## config.mk

```make
export PLATFORM = asap7
export DESIGN_NAME = pipeline_stall_ctrl_flat
export DESIGN_NICKNAME = d
export VERILOG_FILES = /design/src/rtl/pipeline_stall_ctrl_if.sv /design/src/rtl/pipeline_stall_ctrl.sv /design/src/flat_wrapper.sv
export SDC_FILE = /design/constraint.sdc
export NUM_CORES = 1
export LEC_CHECK = 0
export ABC_CLOCK_PERIOD_IN_PS = 330
export BUFFER_PORTS_ARGS = -buffer_cell BUFx3_ASAP7_75t_R
export CAP_MARGIN = 20
export CORE_UTILIZATION = 32
export CORNER = TC
export CTS_BUF_LIST = BUFx16f_ASAP7_75t_R
export DETAILED_ROUTE_END_ITERATION = 16
export GPL_TIMING_DRIVEN = 0
export PLACE_DENSITY = 0.53
export SYNTH_ARGS = -nofsm -noshare
export SYNTH_HDL_FRONTEND = slang
export SYNTH_SLANG_ARGS = --single-unit
export TNS_END_PERCENT = 30
```

## constraint.sdc

```tcl
# times in ps, capacitances in fF
create_clock -name clk -period 330 [get_ports clk]
set_clock_uncertainty 5 [all_clocks]
set_input_delay 16.5 -clock clk [delete_from_list [all_inputs] [get_ports clk]]
set_output_delay 16.5 -clock clk [all_outputs]
set_load 2 [all_outputs]
```

## src/rtl/pipeline_stall_ctrl_if.sv

```systemverilog
// Hazard/stall handshake between the pipeline datapath and the stall controller.
// The datapath drives the requests (master); the controller answers with enables and statistics (slave).
interface pipeline_stall_ctrl_if #(
    parameter int CNT_W = 32
);
    logic             hazard_req;
    logic             branch_taken;
    logic             dmem_busy;
    logic             pc_write;
    logic             if_id_write;
    logic             if_id_flush;
    logic             id_ex_bubble;
    logic             mem_freeze;
    logic             stall_active;
    logic             mem_timeout;
    logic [CNT_W-1:0] stall_cycles;
    logic [CNT_W-1:0] flush_count;

    modport master (
        output hazard_req, branch_taken, dmem_busy,
        input  pc_write, if_id_write, if_id_flush, id_ex_bubble, mem_freeze,
        input  stall_active, mem_timeout, stall_cycles, flush_count
    );

    modport slave (
        input  hazard_req, branch_taken, dmem_busy,
        output pc_write, if_id_write, if_id_flush, id_ex_bubble, mem_freeze,
        output stall_active, mem_timeout, stall_cycles, flush_count
    );
endinterface

```

## src/rtl/pipeline_stall_ctrl.sv

```systemverilog
// Load-use / branch / memory-wait stall controller for a 5-stage MIPS pipeline.
// Control outputs are combinational from state and requests; state and statistics are registered.
module pipeline_stall_ctrl #(
    parameter int LOAD_STALL_CYCLES = 1,
    parameter int MAX_MEM_WAIT      = 15,
    parameter int CNT_W             = 32
) (
    input logic                  clk,
    input logic                  rst,
    pipeline_stall_ctrl_if.slave bus
);
    localparam int LCNT_W = (LOAD_STALL_CYCLES > 1) ? $clog2(LOAD_STALL_CYCLES) : 1;
    localparam int WCNT_W = $clog2(MAX_MEM_WAIT + 1);

    typedef enum logic [1:0] {
        ST_RUN    = 2'd0,
        ST_LSTALL = 2'd1,
        ST_MWAIT  = 2'd2
    } state_t;

    state_t             state_reg, state_next;
    state_t             resume_reg, resume_next;
    state_t             eff_state;
    logic [LCNT_W-1:0]  lcnt_reg, lcnt_next;
    logic [WCNT_W-1:0]  wcnt_reg, wcnt_next;
    logic               timeout_reg, timeout_next;
    logic [CNT_W-1:0]   stall_cnt_reg;
    logic [CNT_W-1:0]   flush_cnt_reg;

    logic pc_write_c, if_id_write_c, if_id_flush_c, id_ex_bubble_c, mem_freeze_c;

    always_comb begin
        state_next     = state_reg;
        resume_next    = resume_reg;
        lcnt_next      = lcnt_reg;
        wcnt_next      = wcnt_reg;
        pc_write_c     = 1'b1;
        if_id_write_c  = 1'b1;
        if_id_flush_c  = 1'b0;
        id_ex_bubble_c = 1'b0;
        mem_freeze_c   = 1'b0;

        // Leaving MWAIT behaves as if the saved state were current this very cycle.
        eff_state = (state_reg == ST_MWAIT) ? resume_reg : state_reg;

        if (bus.dmem_busy) begin
            pc_write_c    = 1'b0;
            if_id_write_c = 1'b0;
            mem_freeze_c  = 1'b1;
            if (state_reg != ST_MWAIT) begin
                resume_next = state_reg;
                state_next  = ST_MWAIT;
                wcnt_next   = WCNT_W'(1);
            end else if (wcnt_reg != WCNT_W'(MAX_MEM_WAIT)) begin
                wcnt_next = wcnt_reg + WCNT_W'(1);
            end
        end else if (bus.branch_taken) begin
            if_id_flush_c  = 1'b1;
            id_ex_bubble_c = 1'b1;
            state_next     = ST_RUN;
        end else if (eff_state == ST_LSTALL) begin
            pc_write_c     = 1'b0;
            if_id_write_c  = 1'b0;
            id_ex_bubble_c = 1'b1;
            if (lcnt_reg == LCNT_W'(1)) begin
                state_next = ST_RUN;
            end else begin
                state_next = ST_LSTALL;
                lcnt_next  = lcnt_reg - LCNT_W'(1);
            end
        end else begin
            state_next = ST_RUN;
            if (bus.hazard_req) begin
                pc_write_c     = 1'b0;
                if_id_write_c  = 1'b0;
                id_ex_bubble_c = 1'b1;
                if (LOAD_STALL_CYCLES > 1) begin
                    state_next = ST_LSTALL;
                    lcnt_next  = LCNT_W'(LOAD_STALL_CYCLES - 1);
                end
            end
        end

        timeout_next = timeout_reg | (bus.dmem_busy && (wcnt_next == WCNT_W'(MAX_MEM_WAIT)));

        if (rst) begin
            pc_write_c     = 1'b1;
            if_id_write_c  = 1'b1;
            if_id_flush_c  = 1'b0;
            id_ex_bubble_c = 1'b0;
            mem_freeze_c   = 1'b0;
        end
    end

    always_ff @(posedge clk) begin
        if (rst) begin
            state_reg     <= ST_RUN;
            resume_reg    <= ST_RUN;
            lcnt_reg      <= '0;
            wcnt_reg      <= '0;
            timeout_reg   <= 1'b0;
            stall_cnt_reg <= '0;
            flush_cnt_reg <= '0;
        end else begin
            state_reg   <= state_next;
            resume_reg  <= resume_next;
            lcnt_reg    <= lcnt_next;
            wcnt_reg    <= wcnt_next;
            timeout_reg <= timeout_next;
            if (!pc_write_c && (stall_cnt_reg != '1))
                stall_cnt_reg <= stall_cnt_reg + CNT_W'(1);
            if (if_id_flush_c && (flush_cnt_reg != '1))
                flush_cnt_reg <= flush_cnt_reg + CNT_W'(1);
        end
    end

    assign bus.pc_write     = pc_write_c;
    assign bus.if_id_write  = if_id_write_c;
    assign bus.if_id_flush  = if_id_flush_c;
    assign bus.id_ex_bubble = id_ex_bubble_c;
    assign bus.mem_freeze   = mem_freeze_c;
    assign bus.stall_active = ~pc_write_c;
    assign bus.mem_timeout  = timeout_reg;
    assign bus.stall_cycles = stall_cnt_reg;
    assign bus.flush_count  = flush_cnt_reg;
endmodule

```

## src/flat_wrapper.sv

```systemverilog
// flat-port wrapper written by rule: the top's interface ports become plain ports
module pipeline_stall_ctrl_flat 
#(
    parameter int LOAD_STALL_CYCLES = 1,
    parameter int MAX_MEM_WAIT      = 15,
    parameter int CNT_W             = 32
)
  (clk, rst, bus_hazard_req, bus_branch_taken, bus_dmem_busy, bus_pc_write, bus_if_id_write, bus_if_id_flush, bus_id_ex_bubble, bus_mem_freeze, bus_stall_active, bus_mem_timeout, bus_stall_cycles, bus_flush_count);
  pipeline_stall_ctrl_if #(.CNT_W(CNT_W)) bus_i ();
  input logic clk;
  input logic rst;
  input wire logic [$bits(bus_i.hazard_req)-1:0] bus_hazard_req;
  input wire logic [$bits(bus_i.branch_taken)-1:0] bus_branch_taken;
  input wire logic [$bits(bus_i.dmem_busy)-1:0] bus_dmem_busy;
  output wire logic [$bits(bus_i.pc_write)-1:0] bus_pc_write;
  output wire logic [$bits(bus_i.if_id_write)-1:0] bus_if_id_write;
  output wire logic [$bits(bus_i.if_id_flush)-1:0] bus_if_id_flush;
  output wire logic [$bits(bus_i.id_ex_bubble)-1:0] bus_id_ex_bubble;
  output wire logic [$bits(bus_i.mem_freeze)-1:0] bus_mem_freeze;
  output wire logic [$bits(bus_i.stall_active)-1:0] bus_stall_active;
  output wire logic [$bits(bus_i.mem_timeout)-1:0] bus_mem_timeout;
  output wire logic [$bits(bus_i.stall_cycles)-1:0] bus_stall_cycles;
  output wire logic [$bits(bus_i.flush_count)-1:0] bus_flush_count;
  assign bus_i.hazard_req = bus_hazard_req;
  assign bus_i.branch_taken = bus_branch_taken;
  assign bus_i.dmem_busy = bus_dmem_busy;
  assign bus_pc_write = bus_i.pc_write;
  assign bus_if_id_write = bus_i.if_id_write;
  assign bus_if_id_flush = bus_i.if_id_flush;
  assign bus_id_ex_bubble = bus_i.id_ex_bubble;
  assign bus_mem_freeze = bus_i.mem_freeze;
  assign bus_stall_active = bus_i.stall_active;
  assign bus_mem_timeout = bus_i.mem_timeout;
  assign bus_stall_cycles = bus_i.stall_cycles;
  assign bus_flush_count = bus_i.flush_count;
  pipeline_stall_ctrl #(.LOAD_STALL_CYCLES(LOAD_STALL_CYCLES), .MAX_MEM_WAIT(MAX_MEM_WAIT), .CNT_W(CNT_W)) u_core (.clk(clk), .rst(rst), .bus(bus_i));
endmodule
```

== Yosys cells after proc, flatten, opt, wreduce, memory -nomap -nowiden ==
Index checks and enable logic that the tools add are counted.
Word-level totals
  register bits after elaboration: 74
  input port bits: 5
  output and inout port bits: 71
  logic and storage cells: 54
Cells by class
  $add $sub $neg: 4
  equal/unequal tests: 8
  multiplexer cells: 25
  bitwise operators: 4
  reduce and logical (&&, ||, !) cells: 6
Operators with widths (count)
  $add 32x1->32 const B: 2
  $ne 32x32->1 const B: 2
  $mux 1: 18
  $mux 4: 3
  $mux 2: 4
  $add 4x1->4 const B: 1
  $eq 4x4->1 const B: 1
  $ne 4x4->1 const B: 1
  $logic_and 1x1->1: 3
  $not 1->1: 3
  $reduce_and 3->1: 1
  $eq 2x1->1 const B: 1
  $eq 2x2->1 const B: 1
  $ne 2x1->1 const B: 1
  $ne 2x2->1 const B: 1
  $reduce_and 2->1: 1
  $logic_not 1->1: 1
  $or 1x1->1: 1
  $sub 1x1->1 const B: 1

== Depth between registers and ports, before layout ==
Gate-level depths: netlist (run 1).
  depth in word-level cells: 9
  mapped depth: 8
  mapped depth without buffers: 7

== Least setup slack after synthesis (run 1) ==
OpenSTA, ideal clock, no wires.
  path type: register -> register
  from: register u_core.stall_cnt_reg[10] (netlist: u_core.bus.stall_cycles[10])
  to: register u_core.stall_cnt_reg[31] (netlist: u_core.bus.stall_cycles[31])
  library setup time: 21.6 ps
  arrival time: 316.0 ps
  data required time: 303.4 ps
  setup slack: -12.6 ps
  cell stages (with the launch flop): 8
  path through: DFFHQNx1 -> OR4x1 -> OR4x1 -> OR3x1 -> OR5x1 -> BUFx6f -> OR4x1 -> AOI21x1
On the way
  cells in the longest elaborated chain, start to end: 2
RTL lines
  start: declaration: RTL line pipeline_stall_ctrl.sv:27  | logic [CNT_W-1:0] stall_cnt_reg;
  start signal: assignment: RTL line pipeline_stall_ctrl.sv:111  | stall_cnt_reg <= stall_cnt_reg + CNT_W'(1);
  parallel branches: the longest is 2 deep, another holds $add 32x1->32
Several ways; the timed one is not identified.
A chain may end at the register's enable or synchronous reset.

== Final worst setup path (run 1) ==
  from: register u_core.stall_cnt_reg[9] (netlist: u_core.bus.stall_cycles[9])
  to: register u_core.stall_cnt_reg[31] (netlist: u_core.bus.stall_cycles[31])
The elaborated chain is that of the path after synthesis.

==> results.md, run 1 <==
- Post-DR vias/cell: 6.559
- Syn Area/Cell: 0.1232 um^2
- Min-delay worst type: in -> reg
- First-pass GRT wire length: 1.941 mm
- P&R area growth vs syn: 27.84%
- Reg clk slew, reported paths: 11 ps
- DP Cell Count: 616
- Fin util: 41.56%
- Mapped Nets: 450
- Total grt overflow: 0
- Num CTS Buffers: 9
- Fmax: 2992 MHz
- Seq/Total Area, Yosys: ~40%
- Share of layout cells above drive strength 1: about two fifths
- Simple-Gate Fraction of Synth Area: 28.16%
- Lkg Pwr: around 74 nW
- Sum Neg Setup Slack: -4.470 ps
- CTS Buffer Depth: 2
- Final hold violation count: 0
- Compound-cell area share of the yosys netlist: a little over 20%
- Fin crit period: ~330 ps
- Clk Latency, worst-skew pair: between 40 and 50 ps
- Tightest Pin Transition: 76.12 ps
- Critical Path End Type: flip-flop
- Die Span Y: 15.09 um
- Syn. warnings: 1
- Nets: around 560
- CP Class: reg -> reg
- CORE AREA: 168.7 um^2
- Largest family of logic cells by synthesized area: simple AND/OR/NAND/NOR gates
- Iter 0 DRT Violations: 86
- H-Tree Level Count: 3
- Final Worst Setup Slack: -4.198 ps
- CTS root buffer: BUFx16f
- I/O pin count: 76
- Maximum VDD drop: between 2 and 3 mV
- Per-cell routed wire length: 1.910 um
- Final hold slack: 3.943 ps
- Die area: 227.7 um^2
- I/O Buffers: 75
- RSZ-0062 raised after global routing: yes
- Routed wire length: 1.255 mm
- Vias in the first global route: 3,915
- R2R Setup Slk: -4 ps
- Layout fillers: 901
- Mapped Area: 54.84 um^2
- Final slew viol count: 0
- GRT Resource Usage Total: 6.756%
- PD cells: 8996 nW/um^2
- Setup crit start kind: flip-flop
- Post-Syn Instances: 445
- Number of cell rows: between 40 and 50
- Via count: 4,309
- ANT nets after route: 0
- Crit path DAT: 360 ps
- DRC violations left: 0
- XOR/XNOR share of the synthesized area: 2.925%
- CTS tree: built
- Final period util: 101.3%
- Initial core utilization: 32.51%
- Max Cap Viol: 0
- Required time worst endpoint: about 360 ps
- # setup viols final: 2
- Max-slew headroom: about 76%
- Die W: about 15 um
- Failing checks: negative setup slack
- Number of antenna diodes: 0
- Placer Congestion: 0.5447
- Fin cells: 657
- Router iterations before antenna repair: 4
- Clock sink count: 74
- Flops & latches, synth: 74
- Synth unique cells: 25
- Post-DP HPWL: 909.8 um
- CP Max Fanout: 10
- Post-synthesis adder-cell area fraction: 0%
- Largest net degree at the start of global routing: 13
- Status: finished with violations
-- per-stage QoR --
step | total power, W | area (um^2) | worst slack (ps)
final | 0.0006306 | 70.10 | -4.198
after global placement | 0.0003055 | 64.20 | -24.87
after detailed placement | 0.0003055 | 64.20 | -27.76
after global routing | 0.0006456 | 70.10 | -12.48
after floorplan | 0.0002970 | 54.84 | -6.373
after CTS | 0.0006352 | 69.69 | -3.846
-- synthesized netlist by cell type --
| master | count | share of area (%) |
|---|---|---|
| INVx1 | 82 | 6.5 |
| NOR2x1 | 14 | 2.2 |
| AOI211x1 | 6 | 1.9 |
| BUFx2 | 17 | 2.3 |
| XNOR2x2 | 10 | 2.9 |
| DFFHQNx1 | 74 | 39 |
| AO21x1 | 21 | 3.4 |
| BUFx6f | 2 | 0.53 |
| OR4x1 | 26 | 4.8 |
| NOR3x1 | 4 | 1.2 |
| OR4x2 | 2 | 0.43 |
| AOI21x1 | 13 | 2.8 |
| AO32x1 | 1 | 0.21 |
| OR5x1 | 11 | 2.3 |
| AO221x1 | 2 | 0.53 |
| AND3x1 | 21 | 3.4 |
| OA21x2 | 11 | 2.0 |
| NAND2x1 | 10 | 1.6 |
| AOI221x1 | 3 | 1.1 |
| AND2x2 | 18 | 2.9 |
| AND4x1 | 3 | 0.56 |
| OR2x2 | 19 | 3.0 |
| OA211x2 | 15 | 3.2 |
| OR3x1 | 36 | 5.7 |
| OAI21x1 | 24 | 5.1 |
-- layout by cell type (no fill, tap or decap), types with 12 or more instances in the layout --
| master | n |
|---|---|
| AND2x2 | 18 |
| AND3x1 | 21 |
| AO21x1 | 20 |
| AOI21x1 | 13 |
| BUFx2 | 16 |
| BUFx3 | 101 |
| DFFHQNx1 | 74 |
| INVx1 | 82 |
| NOR2x1 | 12 |
| OA211x2 | 15 |
| OAI21x1 | 24 |
| OR2x2 | 19 |
| OR3x1 | 35 |
| OR4x1 | 26 |
-- worst paths after layout --
kind                                                  from                           to  cells past startpoint
worst min register to register             u_core.lcnt_reg              u_core.lcnt_reg                      1
worst max register to register  u_core.bus.stall_cycles[9]  u_core.bus.stall_cycles[31]                      7
worst max-delay path            u_core.bus.stall_cycles[9]  u_core.bus.stall_cycles[31]                      7
worst min-delay path                         bus_dmem_busy          u_core.state_reg[0]                      3
-- critical path: stages (launching register included) --
cell and delay (ps):
DFFHQNx1 57, OR4x1 44, OR4x1 43, OR3x1 34, OR5x1 53, BUFx6f 27
OR4x1 39, AOI21x1 13
-- area by class of cell --
cell class / count / area [um^2] / share of cell area (%)
clock buffer: 10 / 3.208 / 4.576
clock inverter: 6 / 0.3791 / 0.5408
tap: 96 / 2.799 / 3.993
buffer: 18 / 1.458 / 2.080
multi-input combinational: 270 / 28.29 / 40.35
sequential: 74 / 21.58 / 30.78
timing repair buffer: 101 / 8.806 / 12.56
inverter: 82 / 3.587 / 5.116
-- per-layer routing --
metal	wire length, um	vias to the layer above	track usage [%]
M1	-	1744	-
M2	544	2308	15.75
M3	575	210	12.48
M4	95	47	2.314
M5	40	0	2.554
M6	0	0	0
M7	0	-	0
-- report_power, final --
| part | switching, W | internal (W) |
|---|---|---|
| clock | 0.000119 | 0.000212 |
| sequential | 0.00000109 | 0.000270 |
| combinational | 0.0000172 | 0.0000109 |
-- what timing repair did --
| action | CTS | global route |
|---|---|---|
| setup buffers | 18 | 6 |
| endpoints found under the setup margin | 39 | 13 |
| endpoints found under the hold margin | 3 | 0 |
| pin swaps | 12 | 6 |
| hold buffers | 2 | 0 |
| resized for setup | 7 | 1 |
-- cells by family (layout without fill, tap and decap cells) --
group / Yosys count / in the layout
AND/OR/NAND/NOR: 164 / 164
buffers and inverters: 101 / 217
AO/OA/AOI/OAI: 96 / 96
flip-flops: 74 / 74
XOR/XNOR: 10 / 10
(Power assumes the default switching activity.)
==> run 2: changes to the inputs <==
- PLACE_DENSITY: 0.53 -> 0.64
==> results.md, run 2 (synthesis results as in run 1) <==
- Clk pwr share: 50.4% (was 52.5%)
- Total grt overflow: 0 (unchanged)
- Crit path DAT: 360 ps (about the same)
- Routed wire length: 1.250 mm (was 1.255 mm)
- CTS tree: built (unchanged)
- Number of antenna diodes: 0 (unchanged)
- Critical Path End Type: flip-flop (unchanged)
- Failing checks: negative setup slack (unchanged)
- Switching Share: 21.83% (was 21.75%)
- Required time worst endpoint: 356 ps (about the same)
- DRC violations left: 0 (unchanged)
- PD cells: 8607 nW/um^2 (was 8996 nW/um^2)
- GR Util M4: 3.254% (was 2.314%)
- Final slew viol count: 0 (unchanged)
- P&R area growth vs syn: 28.11% (was 27.84%)
- CTS root buffer: BUFx16f (unchanged)
- Status: finished with violations (unchanged)
- Post-DP HPWL: 906.4 um (was 909.8 um)
- Router iterations before antenna repair: 4 (unchanged)
- CP Class: reg -> reg (unchanged)
- Setup crit start kind: flip-flop (unchanged)
- Layout fillers: 846 (was 901)
- Min-delay worst type: in -> reg (unchanged)
- I/O Buffers: 75 (unchanged)
- GRT Resource Usage Total: 6.743% (was 6.756%)
- Post-DR vias/cell: 6.585 (was 6.559)
- CORE AREA: 168.7 um^2 (unchanged)
- Sequential share of power: 44.9% (was 43.0%)
- Final Worst Setup Slack: -3.637 ps (was -4.198 ps)
- Clk Latency, worst-skew pair: 48 ps (about the same)
- Clock sink count: 74 (unchanged)
- Most frequent cells in the layout: BUFx3 (104), INVx1 (86), DFFHQNx1 (74), OR3x1 (35), OR4x1 (26) (was BUFx3 (101), INVx1 (82), DFFHQNx1 (74), OR3x1 (35), OR4x1 (26))
- Die area: 227.7 um^2 (unchanged)
- Max-slew headroom: 76.61% (was 76.21%)
- Number of cell rows: 48 (unchanged)
- Nets: 565 (was 561)
- Fmax: 2997 MHz (was 2992 MHz)
- Die Span Y: 15.09 um (unchanged)
- RSZ-0062 raised after global routing: yes (unchanged)
- Tightest Pin Transition: 74.86 ps (was 76.12 ps)
- Comb pwr share: 4.7% (was 4.5%)
- R2R Setup Slk: -4 ps (about the same)
- Die W: 15.09 um (unchanged)
- ANT nets after route: 0 (unchanged)
- First-pass GRT wire length: 1.976 mm (was 1.941 mm)
- Fin crit period: 333.6 ps (was 334.2 ps)
- H-Tree Level Count: 3 (unchanged)
- GR Layer Usage M2: 14.75% (was 15.75%)
- Final Power: 0.0006046 W (was 0.0006306 W)
- # setup viols final: 1 (was 2)
- Lkg Pwr: 75.09 nW (was 74.45 nW)
- Dpl ws: -28.04 ps (was -27.76 ps)
- CTS Buffer Depth: 2 (unchanged)
- Largest net degree at the start of global routing: 12 (was 13)
- Placer Congestion: 0.5254 (was 0.5447)
- Int Power: 0.0004726 W (was 0.0004934 W)
- Initial core utilization: 32.51% (unchanged)
- Reg clk slew, reported paths: 11 ps (about the same)
- M3 Usage GRT: 13.42% (was 12.48%)
- Final hold violation count: 0 (unchanged)
- I/O pin count: 76 (unchanged)
- Per-cell routed wire length: 1.891 um (was 1.910 um)
- Maximum VDD drop: 2.741 mV (was 2.959 mV)
- CP Max Fanout: 10 (unchanged)
- Iter 0 DRT Violations: 116 (was 86)
- NetSw: 0.0001320 W (was 0.0001371 W)
- Max Cap Viol: 0 (unchanged)
- Num CTS Buffers: 9 (unchanged)
- GRT busiest layer: M2 (unchanged)
- Vias in the first global route: 4,056 (was 3,915)
- Final period util: 101.1% (was 101.3%)
- Share of layout cells above drive strength 1: 37.88% (was 38.15%)
- Via count: 4,353 (was 4,309)
- Most common cell after layout, fill and taps aside: BUFx3 (unchanged)
==> run 2: cell count changes in the layout (fill, tap and decap cells not counted) <==
cell,delta
INVx2,-2
BUFx16f,-1
BUFx6f,+2
BUFx3,+3
BUFx2,-1
INVx3,-1
INVx1,+4
==> run 2: final cells by class <==
type	instances	area (um^2)	area share, %
buffer	18	1.531	2.179
inverter	82	3.587	5.106
sequential	74	21.58	30.72
tap	96	2.799	3.985
multi-input combinational	270	28.29	40.27
clock buffer	9	2.887	4.110
timing repair buffer	105	9.215	13.12
clock inverter	7	0.3645	0.5189
==> run 2: power by group through the flow <==
stage | Clock (W) | Combinational (W) | Sequential [W]
detailed placement | 0 | 0.0000280 | 0.000278
finish | 0.000305 | 0.0000285 | 0.000272
global placement | 0 | 0.0000277 | 0.000278
CTS | 0.000307 | 0.0000289 | 0.000272
global route | 0.000316 | 0.0000301 | 0.000271
floorplan | 0 | 0.0000195 | 0.000278
==> run 2: worst max-delay path, stage by stage (launching register included) <==
cell and delay, ps:
DFFHQNx1 53, OR4x1 47, OR4x1 43, OR3x1 35, OR5x1 53, BUFx6f 26
OR4x1 39, AOI21x1 13
==> run 2: layer usage <==
layer	part of all wire, %	wire (um)
M2	40	499
M5	2.1	26
M7	0	0
M6	0	0
M3	49	614
M4	8.8	110
==> run 2: repair_timing <==
| item | in CTS | in global routing |
|---|---|---|
| resized for setup | 4 | 7 |
| setup endpoints to repair | 35 | 24 |
| cloned | 0 | 0 |
| pin swaps | 14 | 13 |
| setup buffers | 17 | 11 |
| hold endpoints to repair | 3 | 0 |
| hold buffers | 2 | 0 |
==> run 2: through the flow <==
stage               std cells  hold WS, ps  cell area (um^2)  utilization, %  TNS [ps]
floorplan                 445        20.98             54.84               -    -34.23
global placement          616        41.79             64.20           38.06    -351.9
detailed placement        616        42.32             64.20           38.06    -461.2
CTS                       651        4.101             69.18           41.02    -3.687
global route              661        3.931             70.25           41.65    -13.53
finish                    661        4.503             70.25           41.65    -3.637
==> run 2: final timing paths <==
path / startpoint / endpoint / depth (start not counted)
setup / recovery: u_core.bus.stall_cycles[11] / u_core.bus.stall_cycles[31] / 7
hold / removal: bus_dmem_busy / u_core.state_reg[0] / 3
setup reg to reg: u_core.bus.stall_cycles[11] / u_core.bus.stall_cycles[31] / 7
hold reg to reg: u_core.lcnt_reg / u_core.lcnt_reg / 1
==> run 3: changes to the inputs <==
- CORE_ASPECT_RATIO: default -> 1.2
- CTS_CLUSTER_DIAMETER: default -> 10
==> results.md, run 3 (synthesis results as in run 1) <==
- Status: finished with violations (unchanged)
- Failing checks: negative setup slack (unchanged)
- H-Tree Level Count: 3 (unchanged)
- Largest net degree at the start of global routing: 12 (unchanged)
- Clk pwr share: 50.6% (was 50.4%)
- DP Cell Count: 624 (was 616)
- CTS Buffer Depth: 2 (unchanged)
- Nets: 567 (was 565)
- I/O Buffers: 75 (unchanged)
- Clk Latency, worst-skew pair: 50 ps (was 48 ps)
- Post-DP HPWL: 909.8 um (was 906.4 um)
- PD cells: 8598 nW/um^2 (was 8607 nW/um^2)
- Reg clk slew, reported paths: 11 ps (about the same)
- Fin crit period: 337.5 ps (was 333.6 ps)
- First-pass GRT wire length: 1.955 mm (was 1.976 mm)
- CTS tree: built (unchanged)
- Setup crit start kind: flip-flop (unchanged)
- CTS root buffer: BUFx16f (unchanged)
- Final period util: 102.3% (was 101.1%)
- Layout fillers: 863 (was 846)
- Num CTS Buffers: 9 (unchanged)
- ANT nets after route: 0 (unchanged)
- Max Cap Viol: 0 (unchanged)
- Placer Congestion: 0.5291 (was 0.5254)
- Critical Path End Type: flip-flop (unchanged)
- Via count: 4,308 (was 4,353)
- Sum Neg Setup Slack: -29.27 ps (was -3.637 ps)
- Number of antenna diodes: 0 (unchanged)
- Comb pwr share: 4.6% (was 4.7%)
- Initial core utilization: 32.88% (was 32.51%)
- Total grt overflow: 0 (unchanged)
- NetSw: 0.0001341 W (was 0.0001320 W)
- Fin cells: 671 (was 661)
- Routed wire length: 1.256 mm (was 1.250 mm)
- Final hold violation count: 0 (unchanged)
- GRT Resource Usage Total: 6.724% (was 6.743%)
- DRC violations left: 0 (unchanged)
- Final hold slack: 3.734 ps (was 4.503 ps)
- CP Max Fanout: 5 (was 10)
- CP Class: reg -> reg (unchanged)
- Max-slew headroom: 77.09% (was 76.61%)
- Sequential share of power: 44.7% (was 44.9%)
- # setup viols final: 8 (was 1)
- Router iterations before antenna repair: 3 (was 4)
- Final slew viol count: 0 (unchanged)
- Die Span Y: 16.34 um (was 15.09 um)
- P&R area growth vs syn: 28.64% (was 28.11%)
- RSZ-0062 raised after global routing: yes (unchanged)
- Most frequent cells in the layout: BUFx3 (106), INVx1 (85), DFFHQNx1 (74), OR3x1 (34), OR4x1 (26) (was BUFx3 (104), INVx1 (86), DFFHQNx1 (74), OR3x1 (35), OR4x1 (26))
- Min-delay worst type: in -> reg (unchanged)
- Iter 0 DRT Violations: 83 (was 116)
- Tightest Pin Transition: 73.31 ps (was 74.86 ps)
- Maximum VDD drop: 2.636 mV (was 2.741 mV)
- Share of layout cells above drive strength 1: 38.45% (was 37.88%)
- Most common cell after layout, fill and taps aside: BUFx3 (unchanged)
- Vias in the first global route: 4,082 (was 4,056)
- I/O pin count: 76 (unchanged)
- Switching Share: 22.11% (was 21.83%)
- Die area: 227.9 um^2 (was 227.7 um^2)
- Fmax: 2963 MHz (was 2997 MHz)
- Number of cell rows: 52 (was 48)
- Final Worst Setup Slack: -7.518 ps (was -3.637 ps)
- Crit path DAT: 363 ps (was 360 ps)
- Per-cell routed wire length: 1.872 um (was 1.891 um)
- Int Power: 0.0004723 W (was 0.0004726 W)
- Post-DR vias/cell: 6.420 (was 6.585)
- CORE AREA: 166.8 um^2 (was 168.7 um^2)
- Required time worst endpoint: 356 ps (about the same)
- Lkg Pwr: 75.13 nW (was 75.09 nW)
- Die W: 13.95 um (was 15.09 um)
- R2R Setup Slk: -8 ps (was -4 ps)
- Clock sink count: 74 (unchanged)
[run 3: layer usage]
| metal | vias up | routed length [um] | GRT usage, % |
|---|---|---|---|
| M1 | 1756 | - | - |
| M2 | 2326 | 500 | 14.15 |
| M3 | 181 | 647 | 14.31 |
| M4 | 45 | 73 | 1.884 |
| M5 | 0 | 35 | 2.200 |
| M6 | 0 | 0 | 0 |
| M7 | - | 0 | 0 |
[run 3: critical path, cell delays in order (launching register included)]
cell and delay (ps):
DFFHQNx1 53, OR4x1 48, OR4x1 44, OR3x1 34
OR5x1 60, BUFx6f 26, OR4x1 37, AOI21x1 13
[run 3: final cells by class]
cell class / count / area [um^2] / area share, %
Sequential cell: 74 / 21.58 / 30.59
Multi-Input combinational cell: 270 / 28.30 / 40.12
Clock inverter: 7 / 0.3791 / 0.5374
Inverter: 82 / 3.587 / 5.085
Clock buffer: 9 / 2.887 / 4.093
Buffer: 18 / 1.458 / 2.067
Timing Repair Buffer: 107 / 9.317 / 13.21
Tap cell: 104 / 3.033 / 4.299
[run 3: timing repair]
item | in CTS | in global routing
hold endpoints to repair | 3 | 0
gates resized for setup | 4 | 5
hold buffers | 2 | 0
cloned | 0 | 1
pin swaps | 11 | 11
setup endpoints to repair | 40 | 20
setup buffers | 17 | 12
[run 3: final timing paths]
path / from / endpoint / cells after the start
worst max-delay path: u_core.bus.stall_cycles[11] / u_core.bus.stall_cycles[31] / 7
worst min-delay path: bus_dmem_busy / u_core.state_reg[0] / 3
worst max register to register: u_core.bus.stall_cycles[11] / u_core.bus.stall_cycles[31] / 7
worst min register to register: u_core.lcnt_reg / u_core.lcnt_reg / 1
[run 3: power by group through the flow]
stage	Sequential [W]	Clock, W	Combinational, W
floorplan	0.000278	0	0.0000195
finish	0.000271	0.000307	0.0000280
global placement	0.000278	0	0.0000277
CTS	0.000272	0.000309	0.0000287
detailed placement	0.000278	0	0.0000279
global route	0.000271	0.000318	0.0000296
[run 3: metrics by stage]
stage,setup slack (ps),area (um^2),util (%),total power [W]
after CTS,-4.714,69.47,41.65,0.0006093
final,-7.518,70.54,42.29,0.0006065
after detailed placement,-30.54,64.43,38.63,0.0003056
after global routing,-13.04,70.54,42.29,0.0006191
after floorplan,-6.373,54.84,-,0.0002970
after global placement,-26.34,64.43,38.63,0.0003054
